`config.mk`:
```
export PLATFORM = asap7
export DESIGN_NAME = instruction_fetch_unit
export DESIGN_NICKNAME = d
export VERILOG_FILES = /design/src/rtl/instruction_fetch_unit.sv
export SDC_FILE = /design/constraint.sdc
export NUM_CORES = 1
export LEC_CHECK = 0
export BUFFER_PORTS_ARGS = -buffer_cell BUFx2_ASAP7_75t_R
export CORE_UTILIZATION = 56
export CORNER = TC
export DETAILED_ROUTE_END_ITERATION = 6
export PLACE_DENSITY = 0.78
export SLEW_MARGIN = 20
export SYNTH_ARGS = -nofsm -noshare
export SYNTH_HDL_FRONTEND = slang
export SYNTH_SLANG_ARGS = --single-unit
export TNS_END_PERCENT = 100
```
`constraint.sdc`:
```
# times in ps, capacitances in fF
create_clock -name clk -period 360 [get_ports clk]
set_clock_uncertainty 10 [all_clocks]
set_input_delay 36 -clock clk [delete_from_list [all_inputs] [get_ports clk]]
set_output_delay 36 -clock clk [all_outputs]
set_load 10 [all_outputs]
```
`src/rtl/instruction_fetch_unit.sv`:
```
// Pipeline stage 0: owns the PC, issues instruction reads, buffers one word.
// Ports: clk/rst, flow control (stepPipe/stallPipe/progressPipe), fetchEnable,
//   jump redirect (jumpEnable/jumpAddress), instruction memory port,
//   requestingInstruction/instructionBusy status, pipe0_* stage outputs and
//   the sticky fetchMisaligned flag.
module instruction_fetch_unit #(
    parameter int                       ADDRESS_WIDTH = 32,
    parameter logic [ADDRESS_WIDTH-1:0] RESET_ADDRESS = '0
) (
    input  logic                     clk,
    input  logic                     rst,
    input  logic                     fetchEnable,
    input  logic                     stepPipe,
    input  logic                     stallPipe,
    input  logic                     progressPipe,
    input  logic                     jumpEnable,
    input  logic [ADDRESS_WIDTH-1:0] jumpAddress,
    output logic [ADDRESS_WIDTH-1:0] instruction_memoryAddress,
    output logic                     instruction_memoryReadEnable,
    input  logic [31:0]              instruction_memoryDataRead,
    input  logic                     instruction_memoryBusy,
    output logic                     requestingInstruction,
    output logic                     instructionBusy,
    output logic                     pipe0_active,
    output logic [ADDRESS_WIDTH-1:0] pipe0_programCounter,
    output logic [31:0]              pipe0_instruction,
    output logic                     fetchMisaligned
);

    typedef enum logic [1:0] {
        IDLE,
        FETCH,
        HOLD,
        ERROR
    } state_t;

    state_t state;
    state_t state_next;

    logic [ADDRESS_WIDTH-1:0] pc;
    logic [ADDRESS_WIDTH-1:0] buf_pc;
    logic [31:0]              buf_word;

    logic advance;
    logic redirect;
    logic jump_misaligned;
    logic capture_mem;
    logic capture_buf;
    logic to_hold;
    logic idle_bubble;

    assign advance = stepPipe && progressPipe && !stallPipe;

    // A redirect wins over any capture; the returned word is dropped.
    assign redirect        = advance && jumpEnable && (state != ERROR);
    assign jump_misaligned = |jumpAddress[1:0];

    assign capture_mem = !redirect && advance
                       && (state == FETCH) && !instruction_memoryBusy;
    assign capture_buf = !redirect && advance && (state == HOLD);

    // Word returned while the pipe cannot take it (including a stall).
    assign to_hold = (state == FETCH) && !instruction_memoryBusy && !advance;

    assign idle_bubble = !redirect && advance && (state == IDLE);

    assign instruction_memoryAddress    = pc;
    assign instruction_memoryReadEnable = (state == FETCH);
    assign requestingInstruction        = instruction_memoryReadEnable;
    assign instructionBusy              = instruction_memoryBusy;

    always_ff @(posedge clk) begin
        if (rst) begin
            state <= IDLE;
        end else begin
            state <= state_next;
        end
    end

    always_comb begin
        state_next = state;
        if (redirect) begin
            if (jump_misaligned) begin
                state_next = ERROR;
            end else begin
                state_next = fetchEnable ? FETCH : IDLE;
            end
        end else begin
            unique case (state)
                IDLE: begin
                    if (fetchEnable) begin
                        state_next = FETCH;
                    end
                end
                FETCH: begin
                    if (!instruction_memoryBusy) begin
                        if (advance) begin
                            state_next = fetchEnable ? FETCH : IDLE;
                        end else begin
                            state_next = HOLD;
                        end
                    end
                end
                HOLD: begin
                    // The buffer survives fetchEnable dropping.
                    if (advance) begin
                        state_next = fetchEnable ? FETCH : IDLE;
                    end
                end
                ERROR: begin
                    state_next = ERROR;
                end
            endcase
        end
    end

    always_ff @(posedge clk) begin
        if (rst) begin
            pc                   <= RESET_ADDRESS;
            buf_pc               <= '0;
            buf_word             <= '0;
            pipe0_active         <= 1'b0;
            pipe0_programCounter <= '0;
            pipe0_instruction    <= '0;
            fetchMisaligned      <= 1'b0;
        end else begin
            if (redirect) begin
                pipe0_active <= 1'b0;
                if (jump_misaligned) begin
                    fetchMisaligned <= 1'b1;
                end else begin
                    pc <= jumpAddress;
                end
            end else if (capture_mem) begin
                pipe0_active         <= 1'b1;
                pipe0_programCounter <= pc;
                pipe0_instruction    <= instruction_memoryDataRead;
                pc                   <= pc + ADDRESS_WIDTH'(4);
            end else if (capture_buf) begin
                pipe0_active         <= 1'b1;
                pipe0_programCounter <= buf_pc;
                pipe0_instruction    <= buf_word;
                pc                   <= pc + ADDRESS_WIDTH'(4);
            end else if (idle_bubble) begin
                pipe0_active <= 1'b0;
            end

            if (to_hold) begin
                buf_word <= instruction_memoryDataRead;
                buf_pc   <= pc;
            end
        end
    end

endmodule
```
* Yosys cells after proc, flatten, opt, wreduce, memory -nomap -nowiden
Index checks and enable logic that the tools add are counted.
Storage, ports and cells: bits in registers 164, output and inout bits 101, logic and storage cells 62
Cells by class: add/sub/neg operators 1, equality and inequality tests 8, multiplexer cells 19, bitwise gates (word level) 1, reductions and logical operators 25
Operators by type and width (count):
- 32-bit two-way mux | 8
- 32-bit by 3-bit adder with 32-bit output, second input constant | 1
- 2-bit two-way mux | 6
- 1-bit logical AND | 11
- 2-bit case mux with 4 select lines | 1
- 3-bit != test, second input constant | 2
- 2-bit AND reduction | 3
- 3-bit nonzero test | 2
- 2-bit == test, second input constant | 2
- 1-bit logical NOT | 4
- 1-bit two-way mux | 4
- 2-bit != test, second input constant | 2
- 2-bit OR reduction | 2
- 3-bit by 2-bit != test with 1-bit output, second input constant | 1
- 3-bit AND reduction | 1
- 2-bit by 1-bit == test with 1-bit output, second input constant | 1
- 2-bit logical NOT | 1
- 2-bit nonzero test | 1
- 1-bit inverter | 1

* Logic depth before layout (Yosys ltp)
Gate-level depths: netlist (run 1).
depth in word-level cells 10, gate-level depth with buffers 8

* Worst setup path before layout (run 1)
Ideal clock, no wire load.
path type register to register, start reg pc[2] (netlist: instruction_memoryAddress[2]), end reg pc[24] (netlist: instruction_memoryAddress[24]), library setup time 20.6 ps, arrival time 302.3 ps, required time 329.4 ps, slack 27.0 ps, stages on the path, launching flop included 8, cell sequence DFFHQNx1 OR5x1 BUFx3 OR3x1 OR3x1 OR5x1 OAI22x1 AO32x1
Between the ends: longest elaborated chain between the ends 4
Ends and longest elaborated chain:
- from (decl) | RTL line 40 | logic [ADDRESS_WIDTH-1:0] pc;
- from (signal assigned) | RTL line 132 | pc <= jumpAddress;
- from (signal assigned) | RTL line 138 | pc <= pc + ADDRESS_WIDTH'(4);
- from (signal assigned) | RTL line 143 | pc <= pc + ADDRESS_WIDTH'(4);
- 32-bit by 3-bit adder with 32-bit output * | RTL line 138, 143
- 32-bit two-way mux | RTL line 139 | end else if (capture_buf) begin
- 32-bit two-way mux * | RTL line 134 | end else if (capture_mem) begin
- 32-bit two-way mux * | RTL line 127 | if (redirect) begin
Every way passes the cells marked *; elsewhere a longest branch is shown, timed or not. The select of a mux whose other input is x is not followed. A chain may end at the register's enable or synchronous reset.

* Final worst setup path (run 1)
start reg state[1], end reg pipe0_instruction[3]
Between the ends: longest elaborated chain between the ends 8
Ends and longest elaborated chain:
- from (decl) | RTL line 37 | state_t state;
- from (signal assigned) | RTL line 76 | state <= state_next;
- 2-bit != test | RTL line 55 | assign redirect = advance && jumpEnable && (state != ERROR);
- 1-bit logical AND | RTL line 55
- 1-bit logical NOT | RTL line 58, 60
- 1-bit logical AND | RTL line 58, 60
- 1-bit logical AND (2 in series) | RTL line 59 | && (state == FETCH) && !instruction_memoryBusy;
- 2-bit nonzero test (no line)
- 2-bit AND reduction (no line)
- to (signal assigned) | RTL line 137 | pipe0_instruction <= instruction_memoryDataRead;
- to (signal assigned) | RTL line 142 | pipe0_instruction <= buf_word;
- to (decl) | RTL line 26 | output logic [31:0] pipe0_instruction,
Parallel ways exist; a longest one is shown, timed or not.

==> results of run 1 <==
final timing paths:
| check | endpoint | depth (start not counted) | start | slack, ps |
|---|---|---|---|---|
| max | pipe0_instruction[3] | 6 | state[1] | 12 |
| max reg2reg | pipe0_instruction[3] | 6 | state[1] | 12 |
| min | instruction_memoryAddress[8] | 4 | jumpAddress[8] | 4 |
| min reg2reg | pipe0_programCounter[15] | 1 | buf_pc[15] | 40 |
kinds of logic (layout without fill, tap and decap cells):
family                     Yosys count  count (layout)
AOI/OAI and AO/OA                  300             300
xor gates and xnor gates             2               2
adders and majority gates            1               1
buffers and inverters              227             494
DFF                                164             164
and+or+nand+nor                    206             206
flip-flops by register name, summed over array words and instances (netlist names):
name	count
instruction_memoryAddress	32
buf_word	32
fetchMisaligned	1
pipe0_active	1
pipe0_instruction	32
buf_pc	32
pipe0_programCounter	32
state	2
through the flow:
step | setup slack [ps] | instances | hold slack (ps) | cell area, um^2
after detailed placement | 31.3 | 1135 | 44.3 | 128
after floorplan | 27.0 | 900 | 42.0 | 114
after global routing | 8.91 | 1271 | 0.244 | 141
final | 12.3 | 1271 | 3.96 | 141
after global placement | 33.1 | 1135 | 43.8 | 128
after CTS | 1.14 | 1268 | 0.280 | 141
power groups by stage:
stage / logic, uW / clock network [uW] / registers, uW
floorplan: 163 / 0 / 630
global placement: 194 / 0 / 633
detailed placement: 195 / 0 / 633
CTS: 214 / 522 / 615
global route: 227 / 537 / 616
finish: 219 / 519 / 615
layer usage:
| layer | global-route usage (%) | share of wire (%) |
|---|---|---|
| M2 | 27.6 | 35 |
| M3 | 22.6 | 47 |
| M4 | 3.97 | 13 |
| M5 | 4.28 | 4.7 |
| M6 | 0 | 0.038 |
| M7 | 0 | 0 |
cell usage after synthesis, types with 2 or more instances:
cell / count
AND2x2_ASAP7_75t_R: 9
AND3x1_ASAP7_75t_R: 10
AND4x1_ASAP7_75t_R: 4
AO21x1_ASAP7_75t_R: 41
AO221x1_ASAP7_75t_R: 33
AO22x1_ASAP7_75t_R: 10
AO32x1_ASAP7_75t_R: 44
AOI211x1_ASAP7_75t_R: 3
AOI21x1_ASAP7_75t_R: 38
BUFx2_ASAP7_75t_R: 74
BUFx3_ASAP7_75t_R: 3
DFFHQNx1_ASAP7_75t_R: 164
INVx1_ASAP7_75t_R: 150
NAND2x1_ASAP7_75t_R: 115
NOR2x1_ASAP7_75t_R: 13
OA211x2_ASAP7_75t_R: 106
OA21x2_ASAP7_75t_R: 11
OA22x2_ASAP7_75t_R: 2
OAI21x1_ASAP7_75t_R: 7
OAI22x1_ASAP7_75t_R: 4
OR2x2_ASAP7_75t_R: 12
OR3x1_ASAP7_75t_R: 21
OR4x1_ASAP7_75t_R: 16
OR5x1_ASAP7_75t_R: 5
final cells by class:
class	instances	area, um^2	share of cell area (%)
Timing Repair Buffer	314	24.1	17.0
Sequential cell	164	47.8	33.8
Tap cell	104	3.03	2.14
Multi-Input combinational cell	509	54.2	38.3
Clock inverter	4	0.321	0.227
Clock buffer	26	5.42	3.84
Inverter	150	6.58	4.65
worst max-delay path: cells and delay by family (launching register included):
family,cells,cell delay (ps)
flip-flops,1,75
AND/OR/NAND/NOR,2,65
AO/OA/AOI/OAI,2,68
buffers and inverters,2,77
timing repair:
item	CTS	global route
setup buffers	0	0
hold buffers	103	3
resized for setup	0	1
endpoints found under the setup margin	0	2
hold endpoints to repair	61	3
==> run summary, run 1 <==
The cell at the slowest stage of the critical path was DFFHQNx1_ASAP7_75t_R. The final routed DRC violation total is 0. The area added between synthesis and finish is 23.9%.

In the detailed route, the total length drawn on M4 is 347 um. The cell area that synthesis handed to floorplanning was 114 um^2. By area the synthesized netlist is led by DFFHQNx1_ASAP7_75t_R, OA211x2_ASAP7_75t_R, NAND2x1_ASAP7_75t_R. At the end of the flow the core is filled with cells to 70.9%. The cell with the most instances on the worst path was NAND2x1_ASAP7_75t_R.

The register bit count reported by yosys was 164; the leakage power of the design was 0.138 uW. The logs give 4 for the H-tree level count and 9482 for the via count of the routed design. Data on the critical path arrives at its endpoint at 408 ps. Counting every instance in the synthesized netlist gives 900.

Counting the buffers created by CTS gives 17. The core region area was 199 um^2. For this design the top-level I/O count stands at 173. STA classifies the critical path startpoint as a flip-flop. The number of hold violations in the final report came out at 0.

The number of max-slew violations in the final report was 0. The run gives 0 ps as the setup TNS. The run gives 3880 uV as the maximum VDD drop. Setup violations remaining at the end of the flow were counted as 0.

The highest fanout seen on the critical path was 67; the global route total overflow was 0. Of the cells placed in the final design, the portion with a size suffix greater than 1 is 41.7%. TritonCTS built the clock tree. Walking the worst path, the cells encountered are INVx1 > NAND2x1 > AOI211x1 > BUFx24 > NAND2x1 > OA211x2. Critical path's largest stage delay: 75 ps.

The total power divided by cell area is 9570 nW/um^2. The largest total area in the synthesized netlist belongs to DFFHQNx1_ASAP7_75t_R. The transition time at the pin with the least slew margin came out at 209 ps. In the detailed route, the total length drawn on M3 is 1230 um. The floorplan has 52 rows.

The wire length per cell after detailed routing works out to 2.07 um. Setup repair after global routing left no endpoint under its margin. The clock insertion delay at the later pin of the skew report came out at 85 ps.

The dominant synthesized flop cell is DFFHQNx1_ASAP7_75t_R. By area, the combinational part of the netlist is dominated by compound AO/OA/AOI/OAI gates. The worst pin sits at a relative slew slack of 34.8%.

The via count of the first global-routing pass was 8602. Total of buffers placed on input and output ports: 172. Initial core utilization: 57.3%. The clock passes through at most 2 buffers. The critical path in this run is classified as reg2reg.

The clock network fraction of design power was 38.4%; the first-pass iteration count of the detailed router was 4. Number of DRC violations after detailed-routing iteration 0: 316. Summing the areas of all compound-gate instances in the mapped netlist gives 30.8% of the synthesized area. The number of distinct library cells after synthesis is 29, and the mean area per synthesized cell is 0.127 um^2.

Summing the sequential cell areas from Yosys gives 41.9% of the chip area. Counting the fill cells in the layout gives 980. The worst path required time is 420 ps, and the portion of the clock cycle consumed by the worst path in the final layout is 96.6%. Summed over its instances, the top area cell type makes up 41.9% of the synthesized netlist area.

In the layout the commonest cells are BUFx2_ASAP7_75t_R, DFFHQNx1_ASAP7_75t_R, INVx1_ASAP7_75t_R. For the switching power summed over all nets, the log shows 341 uW. The total power consumption of the routed design was 1350 uW. The congestion estimate from routability-driven global placement came to 0.573. For the number of warning messages in the yosys log, the log shows 1.

The parity-gate share of the synthesized area counting xor and xnor cells was 0.294%; the clock sink count was 164. The synthesized netlist devotes 16.2% of its cell area to simple gates. The tools report the full die area as 265 um^2.

STA classifies the critical path endpoint as a flip-flop. Path category of the worst min-delay check: in2reg. The number of vias per cell was 7.46; the part of the total power dissipated in sequential elements was 45.4%. The number of nets in the layout was 1228.

Highest attainable clock frequency: 2880 MHz. Internal power comes to 1010 uW. Across the run, the number of max-cap violations was 0.

The clock-pin slew reported for the worst setup and hold paths after clock tree synthesis was 15 ps; the wire length of the first global-routing pass was 4140 um. The vertical extent of the die was 16.3 um. The most frequent standard cell in the layout excluding fill and tap cells was BUFx2_ASAP7_75t_R. Global routing used 11.9% of the available tracks across all layers. The count of nets left with antenna violations once routing finished came out at 0. Of all flip-flops after synthesis, the portion carrying an async set or reset was 0%. The total wire length is 2630 um, and the M2 layer wirelength in the final routing is 925 um. The width of the die is 16.3 um. The smallest clock period supported by the final layout is computed as 348 ps. The flow ran to the end, and the final reports show no timing, DRC or antenna violations.

Antenna cell count: 0. The proportion of total power due to net switching is 25.2%. The wire-length estimate of the detail-placed layout is 1710 um.

The number of nets handed over by synthesis was 972. The tools report the part of the power in combinational logic as 16.2%. The buffer type at the clock tree root was BUFx4_ASAP7_75t_R. Entering global routing, the biggest net connects 92 pins.

The post-synthesis share of cell area spent on full adders, half adders and majority gates came out at 0.115%.
(Power assumes the default switching activity.)
==> run 2, diff against run 1 <==
- ABC_AREA: default -> 1
- CORE_UTILIZATION: 56 -> 58
- PLACE_DENSITY: 0.78 -> 0.79
==> run 2 against run 1 <==
Effect of this change: maximum frequency about the same; critical path depth up 3; synthesized cell count up 26%; area after synthesis up 16%; critical endpoint is now instruction_memoryAddress[22]; wire length up 6.7%; register-to-register slack about the same; die area up 10%; largest cell class unchanged.
==> run summary, run 2 <==
The run finished with clean final reports. The highest fanout seen on the critical path is 30 (was 67), and the total of buffers placed on input and output ports is 172 (unchanged). The total power divided by cell area was 10200 nW/um^2 (was 9570 nW/um^2); the final design utilization was 70.0% (was 70.9%). The area added between synthesis and finish came out at 18.2% (was 23.9%). The global route total overflow was 0 (unchanged). The wire length per cell after detailed routing came out at 1.90 um (was 2.07 um).

Initial core utilization: 59.2% (was 57.3%). The run gives 65 (was 92) as the largest net degree at the start of global routing. For the half-perimeter wire length after detailed placement, the log shows 1950 um (was 1710 um).

The width of the die is 17.1 um (was 16.3 um), and the maximum VDD drop is 4300 uV (was 3880 uV). The fraction of registers with async set/reset was 0% (unchanged); the detailed-routed wire length on M4 was 250 um (was 347 um). The clock sink count came out at 164 (unchanged).

For the antenna cell count, the log shows 0 (unchanged). The via count of the routed design was 9871 (was 9482). The number of cells on the worst hold path came out at 6 (was 4).

The most frequent standard cell in the layout excluding fill and tap cells was BUFx2_ASAP7_75t_R (unchanged). The run gives 0 (unchanged) as the count of maximum capacitance violations. The path category of the worst min-delay check is in2reg (unchanged). The clock insertion delay at the later pin of the skew report is 88 ps (was 85 ps), and the number of nets in the layout is 1422 (was 1228). The fraction of layout instances using a drive strength above 1 is 33.2% (was 41.7%).

The run gives 23.2% (was 22.6%) as the routing usage on M3. The M2 layer wirelength in the final routing is 1100 um (was 925 um). The tools report the worst flop-to-flop path startpoint as state[0] (was state[1]). Dominant synthesized flop cell: DFFHQNx1_ASAP7_75t_R (unchanged). The fraction of post-synthesis cell area in the top cell type by area works out to 36.1% (was 41.9%). The type of the worst setup path was reg2reg (unchanged).

The run gives 55 (was 52) as the standard-cell row count. The tools report the number of hold violations in the final report as 0 (unchanged). Leading post-synthesis cells by instance count: NAND2x1_ASAP7_75t_R, INVx1_ASAP7_75t_R, DFFHQNx1_ASAP7_75t_R (was DFFHQNx1_ASAP7_75t_R, INVx1_ASAP7_75t_R, NAND2x1_ASAP7_75t_R).

The clock-pin slew reported for the worst setup and hold paths after clock tree synthesis works out to 17 ps (was 15 ps). Final routed DRC violation total: 0 (unchanged). The number of vias per cell was 6.70 (was 7.46).

Routing usage on M2: 26.9% (was 27.6%). The number of DRC violations after detailed-routing iteration 0 is 172 (was 316), and the maximum clock insertion buffer count is 2 (unchanged). The run gives 0 ps (unchanged) as the setup TNS. The wire length of the first global-routing pass is 4550 um (was 4140 um). The tools report the remaining antenna violation count as 0 (unchanged). The total wire length was 2810 um (was 2630 um); the worst reg-to-reg path cell count was 9 (was 6). The run gives 17 (unchanged) as the clock buffer count from CTS.

The most frequent cell after synthesis was NAND2x1_ASAP7_75t_R (was DFFHQNx1_ASAP7_75t_R). The final critical path time including I/O delays and setup works out to 348 ps (about the same). The first-pass iteration count of the detailed router is 4 (unchanged). Commonest non-fill, non-tap cells in the layout: BUFx2_ASAP7_75t_R, NAND2x1_ASAP7_75t_R, INVx1_ASAP7_75t_R (was BUFx2_ASAP7_75t_R, DFFHQNx1_ASAP7_75t_R, INVx1_ASAP7_75t_R). The logs give 68.5 um^2 (was 54.2 um^2) for the multi-input gate area in the final layout and 2880 MHz (about the same) for the highest attainable clock frequency. Transition time at the pin with the least slew margin: 216 ps (was 209 ps). The tools report the post-synthesis instance area as 132 um^2 (was 114 um^2). Data arrival at the endpoint of the critical path: 402 ps (was 408 ps). For the register-to-register setup slack, the log shows 12 ps (about the same). The core region area is 224 um^2 (was 199 um^2), and the net count after synthesis is 1206 (was 972).

The register bit count reported by yosys was 164 (unchanged); the number of max-slew violations in the final report was 0 (unchanged). The worst path required time is 414 ps (was 420 ps). The tools report the type of element launching the critical path as a flip-flop (unchanged). The run gives 32.4% (was 34.8%) as the tightest slew margin relative to the limit.

The leakage power of the design was 0.151 uW (was 0.138 uW); the M4 routing resource usage after global routing was 3.25% (was 3.97%). The logs give 1 (unchanged) for the number of warning messages in the yosys log and 29 (unchanged) for the number of distinct library cells after synthesis. The tools report the category of the worst setup path capture point as a flip-flop (unchanged).

Area occupied by registers: 47.8 um^2 (unchanged). The portion of the clock cycle consumed by the worst path in the final layout works out to 96.6% (about the same). Startpoint of the most critical setup path: state[0] (was state[1]). The tools report the M3 routed wirelength as 1340 um (was 1230 um). Setup repair after global routing left no endpoint under its margin.

The run gives 173 (unchanged) as the number of top-level pins. The buffer type at the clock tree root is BUFx4_ASAP7_75t_R (unchanged). Full die area: 293 um^2 (was 265 um^2).

TritonCTS built the clock tree. The total track usage was 11.7% (was 11.9%); the vertical extent of the die was 17.1 um (was 16.3 um). The logs give 9495 (was 8602) for the via count of the first global-routing pass and 0.562 (was 0.573) for the final estimated routing congestion in global placement.

Most area-consuming cells after synthesis: DFFHQNx1_ASAP7_75t_R, NAND2x1_ASAP7_75t_R, INVx1_ASAP7_75t_R (was DFFHQNx1_ASAP7_75t_R, OA211x2_ASAP7_75t_R, NAND2x1_ASAP7_75t_R). Critical hold path startpoint: fetchEnable (was jumpAddress[8]). The sequential area share after synthesis is 36.1% (was 41.9%), and the synthesized instance count is 1134 (was 900). Largest area contributor in the netlist: DFFHQNx1_ASAP7_75t_R (unchanged). The mean area per synthesized cell came out at 0.117 um^2 (was 0.127 um^2).

The run gives 0 (unchanged) as the setup-violating endpoint count in the final report. The H-tree level count is 4 (unchanged). The highest-utilization routing layer at the global route stage was M2 (unchanged). The tools report the total of fill cells in the finished design as 1197 (was 980).
run 2: path summary, 6_finish.rpt:
path,endpoint
setup / recovery,instruction_memoryAddress[22]
hold / removal,state[0]
setup reg to reg,instruction_memoryAddress[22]
hold reg to reg,pipe0_programCounter[13]
run 2: metrics by stage:
stage	cell area (um^2)	cells	setup WS, ps	power, uW	hold WS, ps
5_1_grt	157	1473	1.75	1640	0.0640
2_1_floorplan	132	1134	47.5	1010	35.1
4_1_cts	156	1465	18.6	1600	0.0829
6_report	157	1473	12.3	1600	2.76
3_3_place_gp	144	1360	18.3	1050	48.0
3_5_place_dp	144	1360	15.9	1060	47.6
run 2: final cells by class:
class | count | area share, %
clock buffers | 24 | 3.37
multi-input cells | 680 | 43.8
flip-flops and latches | 164 | 30.5
well taps | 110 | 2.05
inverters | 205 | 5.83
repair buffers | 282 | 13.8
clock inverters | 8 | 0.671
run 2: report_power, final:
part / internal [uW] / switching, uW / total, uW / leakage (uW)
Combinational: 152 / 218 / 371 / 0.106
Sequential: 641 / 40.2 / 681 / 0.0361
Clock: 322 / 229 / 551 / 0.00906
Total: 1120 / 488 / 1600 / 0.151
run 2: critical path: stages (launching register included):
cell	delay, ps
DFFHQNx1_ASAP7_75t_R	77
OAI21x1_ASAP7_75t_R	33
INVx1_ASAP7_75t_R	21
NOR2x2_ASAP7_75t_R	23
NAND2x2_ASAP7_75t_R	22
NAND2x2_ASAP7_75t_R	16
BUFx3_ASAP7_75t_R	48
AND2x2_ASAP7_75t_R	36
OAI21x1_ASAP7_75t_R	13
AOI21x1_ASAP7_75t_R	15
run 2: cells by family (layout without fill, tap and decap cells):
| group | Yosys count | after routing | synth area share, % |
|---|---|---|---|
| flops | 164 | 164 | 36.1 |
| compound gates | 274 | 274 | 23.3 |
| xor+xnor | 10 | 10 | 1.21 |
| buf+inv | 290 | 519 | 12.2 |
| simple gates | 396 | 396 | 27.2 |
run 2: what timing repair did:
| action | 4_1_cts | 5_1_grt |
|---|---|---|
| setup buffers | 0 | 4 |
| endpoints found under the hold margin | 88 | 5 |
| gates resized for setup | 0 | 0 |
| endpoints found under the setup margin | 0 | 1 |
| hold buffers | 73 | 4 |
run 2: per-layer routing:
layer	part of all wire, %	vias up
M5	4.0	0
M4	8.9	121
M3	48	583
M1	-	4017
M6	0	0
M2	39	5150
M7	0	-
==> run 3, diff against run 2 <==
- CORE_ASPECT_RATIO: default -> 1.2
- MAX_ROUTING_LAYER: default -> M5
==> run 3 against run 2 <==
Effect of this change: via count about the same; cell area about the same; combinational power up 1%; worst hold slack worse by 0.92 ps; non-clock buffer count down 10; worst setup slack better by 11 ps; flip-flop and latch count unchanged; register-to-register slack better by 11 ps; maximum frequency up 3.2%; power up 0.59%; utilization down 0.63 points; first-iteration DRC count up 11%; largest cell class unchanged; largest power group unchanged.
==> run summary, run 3 (synthesis gave the netlist of run 2 again) <==
The worst path required time came out at 414 ps (about the same). The core region area was 226 um^2 (was 224 um^2); the number of top-level pins was 173 (unchanged). The global route total overflow is 0 (unchanged), and the number of DRC violations after detailed-routing iteration 0 is 191 (was 172). The data arrival at the endpoint of the critical path came out at 391 ps (was 402 ps).

The final routed DRC violation total came out at 0 (unchanged). The clock sink count is 164 (unchanged). H-tree level count: 4 (unchanged). The wire length per cell after detailed routing is 1.91 um (was 1.90 um). The run gives 2 (unchanged) as the maximum clock insertion buffer count. The capturing instance or port of the critical path was instruction_memoryAddress[19] (was instruction_memoryAddress[22]). The transition time at the pin with the least slew margin is 213 ps (was 216 ps), and the setup slack of the critical path after layout is 23.0 ps (was 12.3 ps). The worst reg2reg path endpoint is instruction_memoryAddress[19] (was instruction_memoryAddress[22]). Most frequent standard cell in the layout excluding fill and tap cells: BUFx2_ASAP7_75t_R (unchanged). The wire length of the first global-routing pass is 4460 um (was 4550 um), and the number of max-slew violations in the final report is 0 (unchanged). The setup TNS came out at 0 ps (unchanged). The count of cells resized by post-cts repair came out at 0 (unchanged). The clock buffer count from CTS is 17 (unchanged).

Area added between synthesis and finish: 18.3% (was 18.2%). TritonCTS built the clock tree. The full die area was 293 um^2 (about the same); the final estimated routing congestion in global placement was 0.611 (was 0.562). The via count of the first global-routing pass is 9430 (was 9495), and the standard-cell row count is 61 (was 55). Path category of the worst min-delay check: in2reg (unchanged).

Leakage power of the design: 0.152 uW (was 0.151 uW). The logs give 1950 um (about the same) for the half-perimeter wire length after detailed placement and 9875 (was 9871) for the via count of the routed design. The total track usage is 15.2% (was 11.7%). The setup-violating endpoint count in the final report was 0 (unchanged). The worst flop-to-flop path startpoint was state[0] (unchanged).

The vertical extent of the die works out to 18.6 um (was 17.1 um). For the final hold slack, the log shows 1.84 ps (was 2.76 ps). The final critical path time including I/O delays and setup is 337 ps (was 348 ps), and the largest net degree at the start of global routing is 76 (was 65). For the remaining antenna violation count, the log shows 0 (unchanged). The total of buffers placed on input and output ports is 172 (unchanged).

The tools report the type of element launching the critical path as a flip-flop (unchanged). The register-to-register setup slack is 23 ps (was 12 ps). The type of the worst setup path is reg2reg (unchanged). The buffer type at the clock tree root was BUFx4_ASAP7_75t_R (unchanged). The number of hold violations in the final report is 0 (unchanged), and the tightest slew margin relative to the limit is 33.5% (was 32.4%). The total power divided by cell area was 10300 nW/um^2 (was 10200 nW/um^2); the count of maximum capacitance violations was 0 (unchanged).

The number of nets in the layout is 1412 (was 1422), and the total wire length is 2810 um (about the same). Setup repair after global routing left no endpoint under its margin. The fraction of layout instances using a drive strength above 1 came out at 32.7% (was 33.2%).

The run finished with clean final reports. The highest fanout seen on the critical path was 30 (unchanged); the antenna cell count was 0 (unchanged). The worst setup slack before clock tree synthesis was 28.4 ps (was 15.9 ps). The tools report the clock insertion delay at the later pin of the skew report as 86 ps (was 88 ps).

The logs give 2970 MHz (was 2880 MHz) for the highest attainable clock frequency and 4 (unchanged) for the first-pass iteration count of the detailed router. Commonest non-fill, non-tap cells in the layout: BUFx2_ASAP7_75t_R, NAND2x1_ASAP7_75t_R, INVx1_ASAP7_75t_R (unchanged). The run gives 58.6% (was 59.2%) as the initial core utilization. Number of vias per cell: 6.70 (about the same). For the maximum VDD drop, the log shows 4680 uV (was 4300 uV). The clock-pin slew reported for the worst setup and hold paths after clock tree synthesis is 16 ps (was 17 ps).

The width of the die is 15.8 um (was 17.1 um), and the worst reg-to-reg path cell count is 9 (unchanged). The portion of the clock cycle consumed by the worst path in the final layout is 93.6% (was 96.6%). Startpoint of the most critical setup path: state[0] (unchanged). The category of the worst setup path capture point is a flip-flop (unchanged).
[run 3: worst min path at each step]
stage | from | end | slack, ps | depth (start not counted)
floorplan | jumpAddress[20] | instruction_memoryAddress[20] | 35 | 2
global placement | pipe0_programCounter[1] | pipe0_programCounter[1] | 48 | 1
detailed placement | pipe0_programCounter[5] | pipe0_programCounter[5] | 47 | 1
CTS | jumpAddress[2] | instruction_memoryAddress[2] | 0.2 | 5
global route | jumpAddress[11] | instruction_memoryAddress[11] | 0.1 | 5
finish | jumpEnable | instruction_memoryAddress[1] | 2 | 5
[run 3: critical path, cell delays in order (launching register included)]
cell	delay [ps]
DFFHQNx1_ASAP7_75t_R	77
OAI21x1_ASAP7_75t_R	34
INVx1_ASAP7_75t_R	22
NOR2x2_ASAP7_75t_R	22
NAND2x2_ASAP7_75t_R	16
NAND2x2_ASAP7_75t_R	14
BUFx3_ASAP7_75t_R	52
AND2x2_ASAP7_75t_R	37
OAI21x1_ASAP7_75t_R	12
AOI21x1_ASAP7_75t_R	14
[run 3: metal layers]
layer	routed length, um	track usage, %
M7	0	-
M6	0	-
M5	79	2.83
M4	249	2.75
M3	1410	24.4
M2	1070	26.5
[run 3: what timing repair did]
action,in CTS,in global routing
setup buffers,0,0
hold buffers,70,1
endpoints found under the hold margin,86,1
endpoints found under the setup margin,0,0
[run 3: stage by stage]
| stage | std cells | instance area (um^2) | util [%] | power (uW) |
|---|---|---|---|---|
| 3_3_place_gp | 1372 | 145 | 64.3 | 1060 |
| 3_5_place_dp | 1372 | 145 | 64.3 | 1060 |
| 5_1_grt | 1474 | 157 | 69.3 | 1650 |
| 4_1_cts | 1473 | 157 | 69.3 | 1610 |
| 6_report | 1474 | 157 | 69.3 | 1610 |
| 2_1_floorplan | 1134 | 132 | - | 1010 |
[run 3: where the power goes]
part / internal [uW] / switching (uW) / leakage (uW)
Sequential: 642 / 40.4 / 0.0361
Combinational: 157 / 218 / 0.107
Clock: 340 / 215 / 0.00928
Total: 1140 / 473 / 0.152
[run 3: layout make-up]
type	instances	area, um^2
Clock inverter	5	0.525
Fill cell	1203	69.3
Sequential cell	164	47.8
Inverter	205	9.13
Tap cell	122	3.56
Multi-Input combinational cell	680	68.5
Clock buffer	26	5.70
Timing Repair Buffer	272	21.4
